File: config.mk
export PLATFORM = ihp-sg13g2
export DESIGN_NAME = seq_divider
export DESIGN_NICKNAME = d
export VERILOG_FILES = /design/src/rtl/seq_divider_pkg.sv /design/src/rtl/seq_divider_div_step.sv /design/src/rtl/seq_divider.sv
export SDC_FILE = /design/constraint.sdc
export NUM_CORES = 1
export LEC_CHECK = 0
export BUFFER_PORTS_ARGS = -buffer_cell sg13g2_buf_2
export CELL_PAD_IN_SITES_DETAIL_PLACEMENT = 0
export CELL_PAD_IN_SITES_GLOBAL_PLACEMENT = 1
export CORE_UTILIZATION = 48
export DETAILED_ROUTE_END_ITERATION = 6
export GPL_ROUTABILITY_DRIVEN = 0
export PLACE_DENSITY_LB_ADDON = 0.1
export SYNTH_ARGS = -nofsm -noshare
export SYNTH_HDL_FRONTEND = slang
export SYNTH_SLANG_ARGS = --single-unit
File: constraint.sdc
create_clock -name clk -period 4.2 [get_ports clk]
set_clock_uncertainty 0.1 [all_clocks]
set_input_delay 0.21 -clock clk [delete_from_list [all_inputs] [get_ports clk]]
set_output_delay 0.21 -clock clk [all_outputs]
set_load 0.03 [all_outputs]
File: src/rtl/seq_divider_pkg.sv
// ============================================================================
// Module : seq_divider_pkg
// Brief  : Shared FSM state encoding and default operand width for seq_divider.
// Rev    : 1.0
// ============================================================================
`default_nettype none

package seq_divider_pkg;

    localparam int unsigned C_DEF_WIDTH = 8;

    typedef enum logic [1:0] {
        IDLE = 2'd0,
        RUN  = 2'd1,
        DONE = 2'd2
    } state_t;

endpackage : seq_divider_pkg

`default_nettype wire

File: src/rtl/seq_divider_div_step.sv
// ============================================================================
// Module : div_step
// Brief  : One combinational restoring-division step (trial subtract/restore).
// Rev    : 1.0
// ============================================================================
`default_nettype none

module div_step
    import seq_divider_pkg::*;
#(
    parameter int WIDTH = C_DEF_WIDTH
) (
    input  logic [WIDTH-1:0] i_rem,
    input  logic             i_bit,
    input  logic [WIDTH-1:0] i_dvs,
    output logic [WIDTH-1:0] o_rem,
    output logic             o_q
);

    logic [WIDTH:0] w_shift;
    logic [WIDTH:0] w_diff;

    assign w_shift = {i_rem, i_bit};
    assign w_diff  = w_shift - {1'b0, i_dvs};

    // The partial remainder is always below the divisor, so the top bit of the
    // (WIDTH+1)-bit difference is a clean borrow flag.
    assign o_q   = ~w_diff[WIDTH];
    assign o_rem = o_q ? w_diff[WIDTH-1:0] : w_shift[WIDTH-1:0];

endmodule : div_step

`default_nettype wire

File: src/rtl/seq_divider.sv
// ============================================================================
// Module : seq_divider
// Brief  : Sequential unsigned restoring divider, one quotient bit per clock.
//          Define SEQ_DIVIDER_DIV0_DETECT_EN for the divide-by-zero shortcut.
// Rev    : 1.0
// ============================================================================
`default_nettype none

module seq_divider
    import seq_divider_pkg::*;
#(
    parameter int WIDTH = C_DEF_WIDTH
) (
    input  logic             clk,
    input  logic             rst,
    input  logic             start,
    input  logic [WIDTH-1:0] dividend,
    input  logic [WIDTH-1:0] divisor,
    output logic             busy,
    output logic             done,
    output logic [WIDTH-1:0] quotient,
    output logic [WIDTH-1:0] remainder,
    output logic             div0
);

    localparam int CNT_W = (WIDTH > 1) ? $clog2(WIDTH) : 1;

    state_t             r_state;
    state_t             w_state_next;
    logic [CNT_W-1:0]   r_cnt;
    logic [WIDTH-1:0]   r_dq;
    logic [WIDTH-1:0]   r_dvs;
    logic [WIDTH-1:0]   r_rem;
    logic [WIDTH-1:0]   r_quotient;
    logic [WIDTH-1:0]   r_remainder;
    logic [WIDTH-1:0]   w_rem_next;
    logic               w_qbit;
    logic [WIDTH:0]     w_dq_shift;
    logic               w_div0_start;

    div_step #(
        .WIDTH (WIDTH)
    ) u_div_step (
        .i_rem (r_rem),
        .i_bit (r_dq[WIDTH-1]),
        .i_dvs (r_dvs),
        .o_rem (w_rem_next),
        .o_q   (w_qbit)
    );

    // r_dq shifts dividend bits out of the MSB while quotient bits enter the LSB.
    assign w_dq_shift = {r_dq, w_qbit};

`ifdef SEQ_DIVIDER_DIV0_DETECT_EN
    assign w_div0_start = (divisor == '0);
`else
    assign w_div0_start = 1'b0;
`endif

    always_ff @(posedge clk) begin
        if (rst) begin
            r_state <= IDLE;
        end else begin
            r_state <= w_state_next;
        end
    end

    always_comb begin
        w_state_next = r_state;
        case (r_state)
            IDLE: begin
                if (start) begin
                    w_state_next = w_div0_start ? DONE : RUN;
                end
            end
            RUN: begin
                if (r_cnt == '0) begin
                    w_state_next = DONE;
                end
            end
            DONE:    w_state_next = IDLE;
            default: w_state_next = IDLE;
        endcase
    end

    always_comb begin
        busy = 1'b0;
        done = 1'b0;
        case (r_state)
            RUN:     busy = 1'b1;
            DONE:    done = 1'b1;
            default: ;
        endcase
    end

    always_ff @(posedge clk) begin
        if (rst) begin
            r_cnt       <= '0;
            r_dq        <= '0;
            r_dvs       <= '0;
            r_rem       <= '0;
            r_quotient  <= '0;
            r_remainder <= '0;
        end else begin
            case (r_state)
                IDLE: begin
                    if (start) begin
                        r_dq  <= dividend;
                        r_dvs <= divisor;
                        r_rem <= '0;
                        r_cnt <= CNT_W'(WIDTH - 1);
                        if (w_div0_start) begin
                            r_quotient  <= '1;
                            r_remainder <= dividend;
                        end
                    end
                end
                RUN: begin
                    r_dq  <= w_dq_shift[WIDTH-1:0];
                    r_rem <= w_rem_next;
                    r_cnt <= r_cnt - 1'b1;
                    if (r_cnt == '0) begin
                        r_quotient  <= w_dq_shift[WIDTH-1:0];
                        r_remainder <= w_rem_next;
                    end
                end
                default: ;
            endcase
        end
    end

    assign quotient  = r_quotient;
    assign remainder = r_remainder;

`ifdef SEQ_DIVIDER_DIV0_DETECT_EN
    logic r_div0;

    // DONE is reached straight from IDLE only through the zero-divisor shortcut.
    always_ff @(posedge clk) begin
        if (rst) begin
            r_div0 <= 1'b0;
        end else if (w_state_next == DONE && r_state != DONE) begin
            r_div0 <= (r_state == IDLE);
        end
    end

    assign div0 = r_div0;
`else
    assign div0 = 1'b0;
`endif

endmodule : seq_divider

`default_nettype wire
# Word-level counts from Yosys, hierarchy flattened
# Index checks and enable logic that the tools add are counted.
[word_totals]
ff_bits = 45
inputBits = 19
out_inout_bits = 19
wordCells = 33
[classes]
addsub = 2
eq_ne = 4
n_mux = 12
bitwise_logic = 1
reduce_logical = 7
[ops]
columns = ["operator", "count"]
rows = [
  ["one-hot mux 8 bit (2 select lines)", 2],
  ["2-to-1 mux 8 bit", 3],
  ["subtractor 9 x 8 -> 9 bit", 1],
  ["AND reduction 2 bit", 4],
  ["one-hot mux 3 bit (2 select lines)", 1],
  ["2-to-1 mux 2 bit", 2],
  ["!= test 2 bit (second input constant)", 2],
  ["one-hot mux 2 bit (2 select lines)", 1],
  ["logical NOT 3 bit", 1],
  ["2-to-1 mux 3 bit", 1],
  ["subtractor 3 x 1 -> 3 bit (second input constant)", 1],
  ["== test 2 x 1 -> 1 bit (second input constant)", 1],
  ["== test 2 bit (second input constant)", 1],
  ["logical NOT 2 bit", 1],
  ["2-to-1 mux 1 bit", 2],
  ["nonzero test 2 bit", 1],
  ["inverter 1 bit", 1],
]

# Longest topological paths before layout
# Gate-level depths: netlist of run 1.
[logic_depth]
depth_word = 3
mapped_depth = 9
ltp_nobuf = 8

# Hierarchy
# A second synthesis of run 1 with hierarchy kept.
[hier_totals]
hier_cells = 277
area_unflattened_um2 = 4378.8
[by_module_without_submodules]
columns = ["mod", "n_inst", "cells_each", "area_each_um2", "seq_area_each_um2"]
rows = [
  ["seq_divider", 1, 198, 3553.4, 2204.5],
  ["div_step", 1, 79, 825.4, 0.0],
]

# Worst setup path after synthesis of run 1
# Ideal clock, no wire load.
[synth_path]
path_kind = "register to register"
start = "register r_dvs[1]"
end = "register r_remainder[3] (netlist: remainder[3])"
setup_time_ns = 0.128
t_arrival_ns = 1.326
t_required_ns = 3.972
setup_slack_ns = 2.645
path_stages_with_launch = 10
n_path_buf = 1
synth_period_minus_slack_ns = 1.555
path_cell_list = "dfrbpq_1 nand2b_1 a221oi_1 o21ai_1 nand4_1 nand4_1 buf_4 nor3_2 xnor2_1 a21oi_1"
[synth_between]
elab_chain_cells = 2
[synth_lines]
columns = ["element", "line", "text"]
rows = [
  ["from (decl)", "seq_divider.sv:32", "logic [WIDTH-1:0] r_dvs;"],
  ["from (signal assigned)", "seq_divider.sv:109", "r_dvs <= divisor;"],
  ["subtractor 9 x 8 -> 9 bit", "seq_divider_div_step.sv:24", "assign w_diff = w_shift - {1'b0, i_dvs};"],
  ["2-to-1 mux 8 bit", "seq_divider_div_step.sv:29", "assign o_rem = o_q ? w_diff[WIDTH-1:0] : w_shift[WIDTH-1:0];"],
  ["to (signal assigned)", "seq_divider.sv:114", "r_remainder <= dividend;"],
  ["to (signal assigned)", "seq_divider.sv:124", "r_remainder <= w_rem_next;"],
  ["to (decl)", "seq_divider.sv:35", "logic [WIDTH-1:0] r_remainder;"],
]
# Every way passes these cells.
# A chain may end at the register's enable or synchronous reset.

# Worst setup path after layout of run 1
[layout_path]
start = "register r_rem[0]"
end = "register r_rem[4]"
[layout_between]
elab_chain_cells = 3
[layout_lines]
columns = ["element", "line", "text"]
rows = [
  ["from (decl)", "seq_divider.sv:33", "logic [WIDTH-1:0] r_rem;"],
  ["from (signal assigned)", "seq_divider.sv:120", "r_rem <= w_rem_next;"],
  ["subtractor 9 x 8 -> 9 bit", "seq_divider_div_step.sv:24", ""],
  ["2-to-1 mux 8 bit", "seq_divider_div_step.sv:29", ""],
  ["one-hot mux 8 bit (2 select lines)", "seq_divider.sv:105", "case (r_state)"],
]
# Every way passes these cells.

==> metrics.cfg, run 1 <==
[outcome]
outcome=complete, no violations

[layout]
multi_input_area_mm2=0.00200
fillCellCount=504
area_growth_pct=18.4
regArea_mm2=0.00220
n_antenna_cell=0
nets=400
drive_gt1_share_pct=13.9

[cts]
clk_latency_ns=0.23
root_buffer=buf_4
cts_buffers=9
ctsResizeCount=0
cts_htree_levels=3
cts_buffer_depth=2
clk_pin_slew_ns=0.05
numClockSinks=45
cts_tree=built

[synth]
yosys-top-cells-count=nand2_1 (53), dfrbpq_1 (45), o21ai_1 (38), a21oi_1 (34), nor2_1 (25)
synth_cell_types=28
ys_seq_elements=45
synth_area_per_cell_um2=15.2
synth_cells=288
synth.top_cell.area_share_pct=50.4
yosysMostFrequentCell=nand2_1
synth_flop_cell=dfrbpq_1
yosys.area.top_type=dfrbpq_1
yosysSeqAreaShare_pct=50.4
syn-cell-area_mm2=0.00438
synthTopCellsByArea=dfrbpq_1 (50%), nand2_1 (8.8%), o21ai_1 (7.9%)
synth-warning-count=1

[worst_setup_path]
crit_fanout=7
required_ns=4.20
cp_data_arrival_time_ns=2.11
max_stage_delay_ns=0.51
path_cells=nand2b_1 > a221oi_1 > o21ai_1 > nand4_1 > nand4_1 > nor3_2 > xnor2_1 > o21ai_1
worst-setup-path-type=flop to flop
critical_path.slowest_cell=nand4_1
startpoint_type=flop
crit_path_end_kind=flop

[detailed_routing]
drtPass1Iterations=4
drc=0
num_vias=2078
wire_per_inst_um=21.1
ant_nets=0
vias_per_cell=5.44
drt_iter0_drc=127
wl_um=8060

[floorplan]
taps=0
initial_core_util_pct=50.8
core_area_mm2=0.00862
die_h_um=131
row_count=24
io_pins=38
dieWidth_um=131
dieArea_mm2=0.0170

[sta]
rsz0062_at_grt=false
setup_viol=0
finalCritPeriodShare_pct=50.4
drv_slew=0
period_minus_slack_ns=2.12
fanout_violations=0
clock.fmax_ghz=0.472
finalHoldViolCount=0
slew_headroom_pct=76.7
worst_slew_pin_slew_ns=0.584
fin_ws_ns=2.08
finalSetupTns_ns=0

[job]
drv_cap=0

[global_route]
antenna_found_initial=0
grt_max_degree=9
grt_pass1_vias=2124
grt_pass1_wl_um=13100
grtUsageTotal_pct=6.90
grt.overflow.total=0

[pwr]
power.density_mw_per_mm2=187
peakVddDrop_uv=2480
p_leak_nw=228

[place]
dp_worst_setup_slack_ns=2.09
hpwl_um=6330
port_buffers=36

[min_path]
hp-class=input port to flop

-- worst paths after layout --
kind | start | endpoint | slack (ns) | cells past startpoint
min reg2reg | quotient[1]$_SDFFE_PP0P_ | quotient[1]$_SDFFE_PP0P_ | 0.20 | 2
max | r_rem[0]$_SDFFE_PP0P_ | r_rem[4]$_SDFFE_PP0P_ | 2.08 | 8
min | divisor[6] | r_dvs[6]$_SDFFE_PP0P_ | 0.04 | 3
max reg2reg | r_rem[0]$_SDFFE_PP0P_ | r_rem[4]$_SDFFE_PP0P_ | 2.08 | 8
-- routing by layer --
layer | share of wire [%] | vias up | global-route usage, % | wire length (µm)
Metal5 | 0 | - | 0 | 0
Metal1 | - | 1147 | - | -
Metal3 | 43 | 28 | 10.2 | 3430
Metal4 | 1.4 | 0 | 0 | 112
Metal2 | 56 | 903 | 18.5 | 4520
-- cells in the final DEF (no fill, tap or decap), types with 3 or more instances in the layout --
cell / netlist / final
inv_1: 10 / 13
xor2_1: 3 / 3
tiehi: 1 / 45
buf_2: 1 / 36
dfrbpq_1: 45 / 45
nand4_1: 3 / 3
nor3_1: 7 / 7
nor3_2: 6 / 6
buf_4: 1 / 9
and2_1: 5 / 5
nand3b_1: 3 / 3
xnor2_1: 8 / 8
nor2b_1: 7 / 7
nand2_1: 53 / 53
nor2_1: 25 / 25
nand2b_1: 8 / 8
buf_1: 11 / 14
nand3_1: 7 / 7
o21ai_1: 38 / 38
a21oi_1: 34 / 34
a22oi_1: 3 / 3
-- kinds of logic (layout without fill, tap and decap cells) --
| logic type | after synthesis | in the layout | share of synthesized area (%) |
|---|---|---|---|
| simple gates | 126 | 126 | 24.4 |
| compound gates | 80 | 80 | 17.2 |
| flops | 45 | 45 | 50.4 |
| buf+inv | 23 | 73 | 3.61 |
| xor+xnor | 11 | 11 | 3.65 |
| other cells | 2 | 46 | 0.332 |
| mux | 1 | 1 | 0.414 |
-- power by group --
group | total [mW] | switching [mW] | internal, mW
sequential | 0.635 | 0.0170 | 0.618
clock | 0.179 | 0.0975 | 0.0809
combinational | 0.155 | 0.0958 | 0.0596
total | 0.969 | 0.210 | 0.758
-- state kept, by name (all words and copies together) (netlist names) --
name and flops:
r_state 2, quotient 8, r_dq 8, r_cnt 3
r_dvs 8, r_rem 8, remainder 8
-- final cells by class --
| cell class | count | area share, % |
|---|---|---|
| Sequential cell | 45 | 42.5 |
| Multi-Input combinational cell | 218 | 38.6 |
| Timing Repair Buffer | 51 | 8.57 |
| Tie cell | 46 | 6.44 |
| Clock buffer | 9 | 2.52 |
| Inverter | 10 | 1.05 |
| Clock inverter | 3 | 0.315 |
-- repair_timing --
action,CTS,global route
hold buffers,0,1
hold endpoints to repair,0,1
setup buffers,0,0
-- per-stage QoR --
step / power [mW] / hold slack (ns) / cells / utilization (%) / area (µm²)
finish: 0.969 / 0.0396 / 382 / 60.1 / 5190
global route: 1.01 / 0.0195 / 382 / 60.1 / 5190
CTS: 0.976 / 0.000511 / 381 / 60.0 / 5170
detailed placement: 0.798 / 0.188 / 369 / 58.2 / 5020
global placement: 0.795 / 0.184 / 369 / 58.2 / 5020
floorplan: 0.758 / 0.182 / 332 / - / 4700
-- worst max-delay path, delay by kind of cell, from the launching register on --
family	cells	cell delay, ns
flops	1	0.23
simple gates	4	0.88
compound gates	3	0.65
xor+xnor	1	0.11
Note: power is estimated with default switching activity, not from simulation.
==> inputs of run 2 (changes only) <==
Settings changed: CORE_UTILIZATION 48 to 45.
Clock period 4.2 ns to 2.2 ns, I/O delays scaled along.
==> metrics.cfg, run 2 (same netlist as run 1, synthesis figures left out) <==
[outcome]
outcome=complete, no violations

[sta]
drv_slew=0  ; unchanged
clock.fmax_ghz=0.542  ; +15%
finalSetupTns_ns=0  ; unchanged
period_minus_slack_ns=1.84  ; -0.274 ns
setup_viol=0  ; unchanged
worst_slew_pin_slew_ns=0.441  ; -0.143 ns
rsz0062_at_grt=false
slew_headroom_pct=82.4  ; +5.7 points
finalCritPeriodShare_pct=83.8  ; +33 points
fanout_violations=0  ; unchanged
finalHoldViolCount=0  ; unchanged

[worst_setup_path]
worst-setup-path-type=flop to flop
required_ns=2.20  ; -2.00 ns
startpoint_type=flop
crit_path_end_kind=flop
cp_data_arrival_time_ns=1.84  ; -0.27 ns
crit_fanout=7  ; unchanged

[floorplan]
dieArea_mm2=0.0179  ; +4.9%
core_area_mm2=0.00925  ; +7.3%
dieWidth_um=134  ; +2.4%
io_pins=38  ; unchanged
die_h_um=134  ; +2.4%
initial_core_util_pct=47.3  ; -3.5 points
taps=0  ; unchanged
row_count=25  ; +4.2%

[global_route]
grt_pass1_wl_um=13000  ; -0.88%
grt_max_degree=9  ; unchanged
grtUsageTotal_pct=6.60  ; -0.29 points
grt_pass1_vias=2208  ; +4.0%
antenna_found_initial=0  ; unchanged
grt.overflow.total=0  ; unchanged

[layout]
stdcell_area_mm2=0.00541  ; +4.4%
finalNonFillerCells=397  ; +3.9%
drive_gt1_share_pct=13.4  ; -0.52 points
final_common_cell=nand2_1
n_antenna_cell=0  ; unchanged
area_growth_pct=23.6
fillCellCount=534  ; +6.0%
nets=415  ; +3.8%
multi_input_area_mm2=0.00200  ; unchanged
layout_common_cells=nand2_1 (53), dfrbpq_1 (45), tiehi (45), o21ai_1 (38), buf_2 (36)
regArea_mm2=0.00220  ; unchanged

[job]
drv_cap=0  ; unchanged

[cts]
clk_pin_slew_ns=0.05  ; about the same
cts_buffers=9  ; unchanged
cts_tree=built
cts_buffer_depth=2  ; unchanged
cts_htree_levels=3  ; unchanged
clk_latency_ns=0.24  ; about the same
root_buffer=buf_4
numClockSinks=45  ; unchanged

[detailed_routing]
dr_wl_metal3_um=3430  ; -0.23%
num_vias=2095  ; +0.82%
ant_nets=0  ; unchanged
drtPass1Iterations=4  ; unchanged
vias_per_cell=5.28  ; -3.0%
wire_per_inst_um=20.2  ; -4.4%
drt_iter0_drc=110  ; -13%
wl_metal4_um=75  ; -33%
drc=0  ; unchanged
wl_metal2_um=4510  ; about the same
wl_um=8020  ; -0.61%
routed.top_layer=Metal4

[min_path]
hp-class=input port to flop

[place]
port_buffers=36  ; unchanged
dp_cells=371  ; +0.54%
hpwl_um=6090  ; -3.8%
placed_area_mm2=0.00504  ; +0.29%

[pwr]
peakVddDrop_uv=6850  ; +180%
p_leak_nw=258  ; +13%
power.density_mw_per_mm2=345  ; +85%

run 2: changes by cell type in the layout (fill, tap and decap cells not counted), sizes merged:
cell and delta:
buf +2, dlygate4sd3 +13
run 2: final cells by class:
class	count	area share, %
Tie cell	46	6.17
Inverter	10	1.01
Multi-Input combinational cell	218	37.0
Timing Repair Buffer	66	12.4
Sequential cell	45	40.7
Clock inverter	3	0.302
Clock buffer	9	2.41
run 2: worst max-delay path: stages (launching register included):
cell      delay, ns
dfrbpq_1       0.20
nor2b_2        0.10
a221oi_1       0.30
o21ai_1        0.25
nand4_1        0.09
nand4_1        0.12
buf_1          0.20
nor3_2         0.13
xnor2_1        0.10
o21ai_1        0.10
run 2: report_power, final:
group | switching, mW | total, mW | internal (mW)
combinational | 0.184 | 0.313 | 0.129
clock | 0.188 | 0.343 | 0.155
sequential | 0.0318 | 1.21 | 1.18
run 2: path summary, 6_finish.rpt:
path	startpoint	end	slack (ns)	cells after the start
worst max-delay path	r_dvs[0]$_SDFFE_PP0P_	r_rem[4]$_SDFFE_PP0P_	0.36	9
worst min register to register	quotient[2]$_SDFFE_PP0P_	quotient[2]$_SDFFE_PP0P_	0.20	2
worst max register to register	r_dvs[0]$_SDFFE_PP0P_	r_rem[4]$_SDFFE_PP0P_	0.36	9
worst min-delay path	dividend[7]	r_dq[7]$_SDFFE_PP0P_	0.02	3
run 2: metrics by stage:
stage               setup slack [ns]  util (%)  hold slack [ns]  total power [mW]
floorplan                      0.645         -            0.116              1.45
global placement               0.405      54.4            0.183              1.52
detailed placement             0.364      54.4            0.181              1.52
CTS                            0.346      58.5          0.00483              1.88
global route                   0.154      58.5           0.0105              1.95
finish                         0.356      58.5           0.0153              1.87
run 2: timing repair:
item,CTS,global route
setup buffers,0,0
hold buffers,14,0
hold endpoints to repair,13,0
resized for setup,0,0
run 2: per-layer routing:
layer / GRT usage [%] / up-vias
Metal3: 10.1 / 17
Metal2: 17.1 / 898
Metal4: 0 / 0
Metal5: 0 / -
Metal1: - / 1180
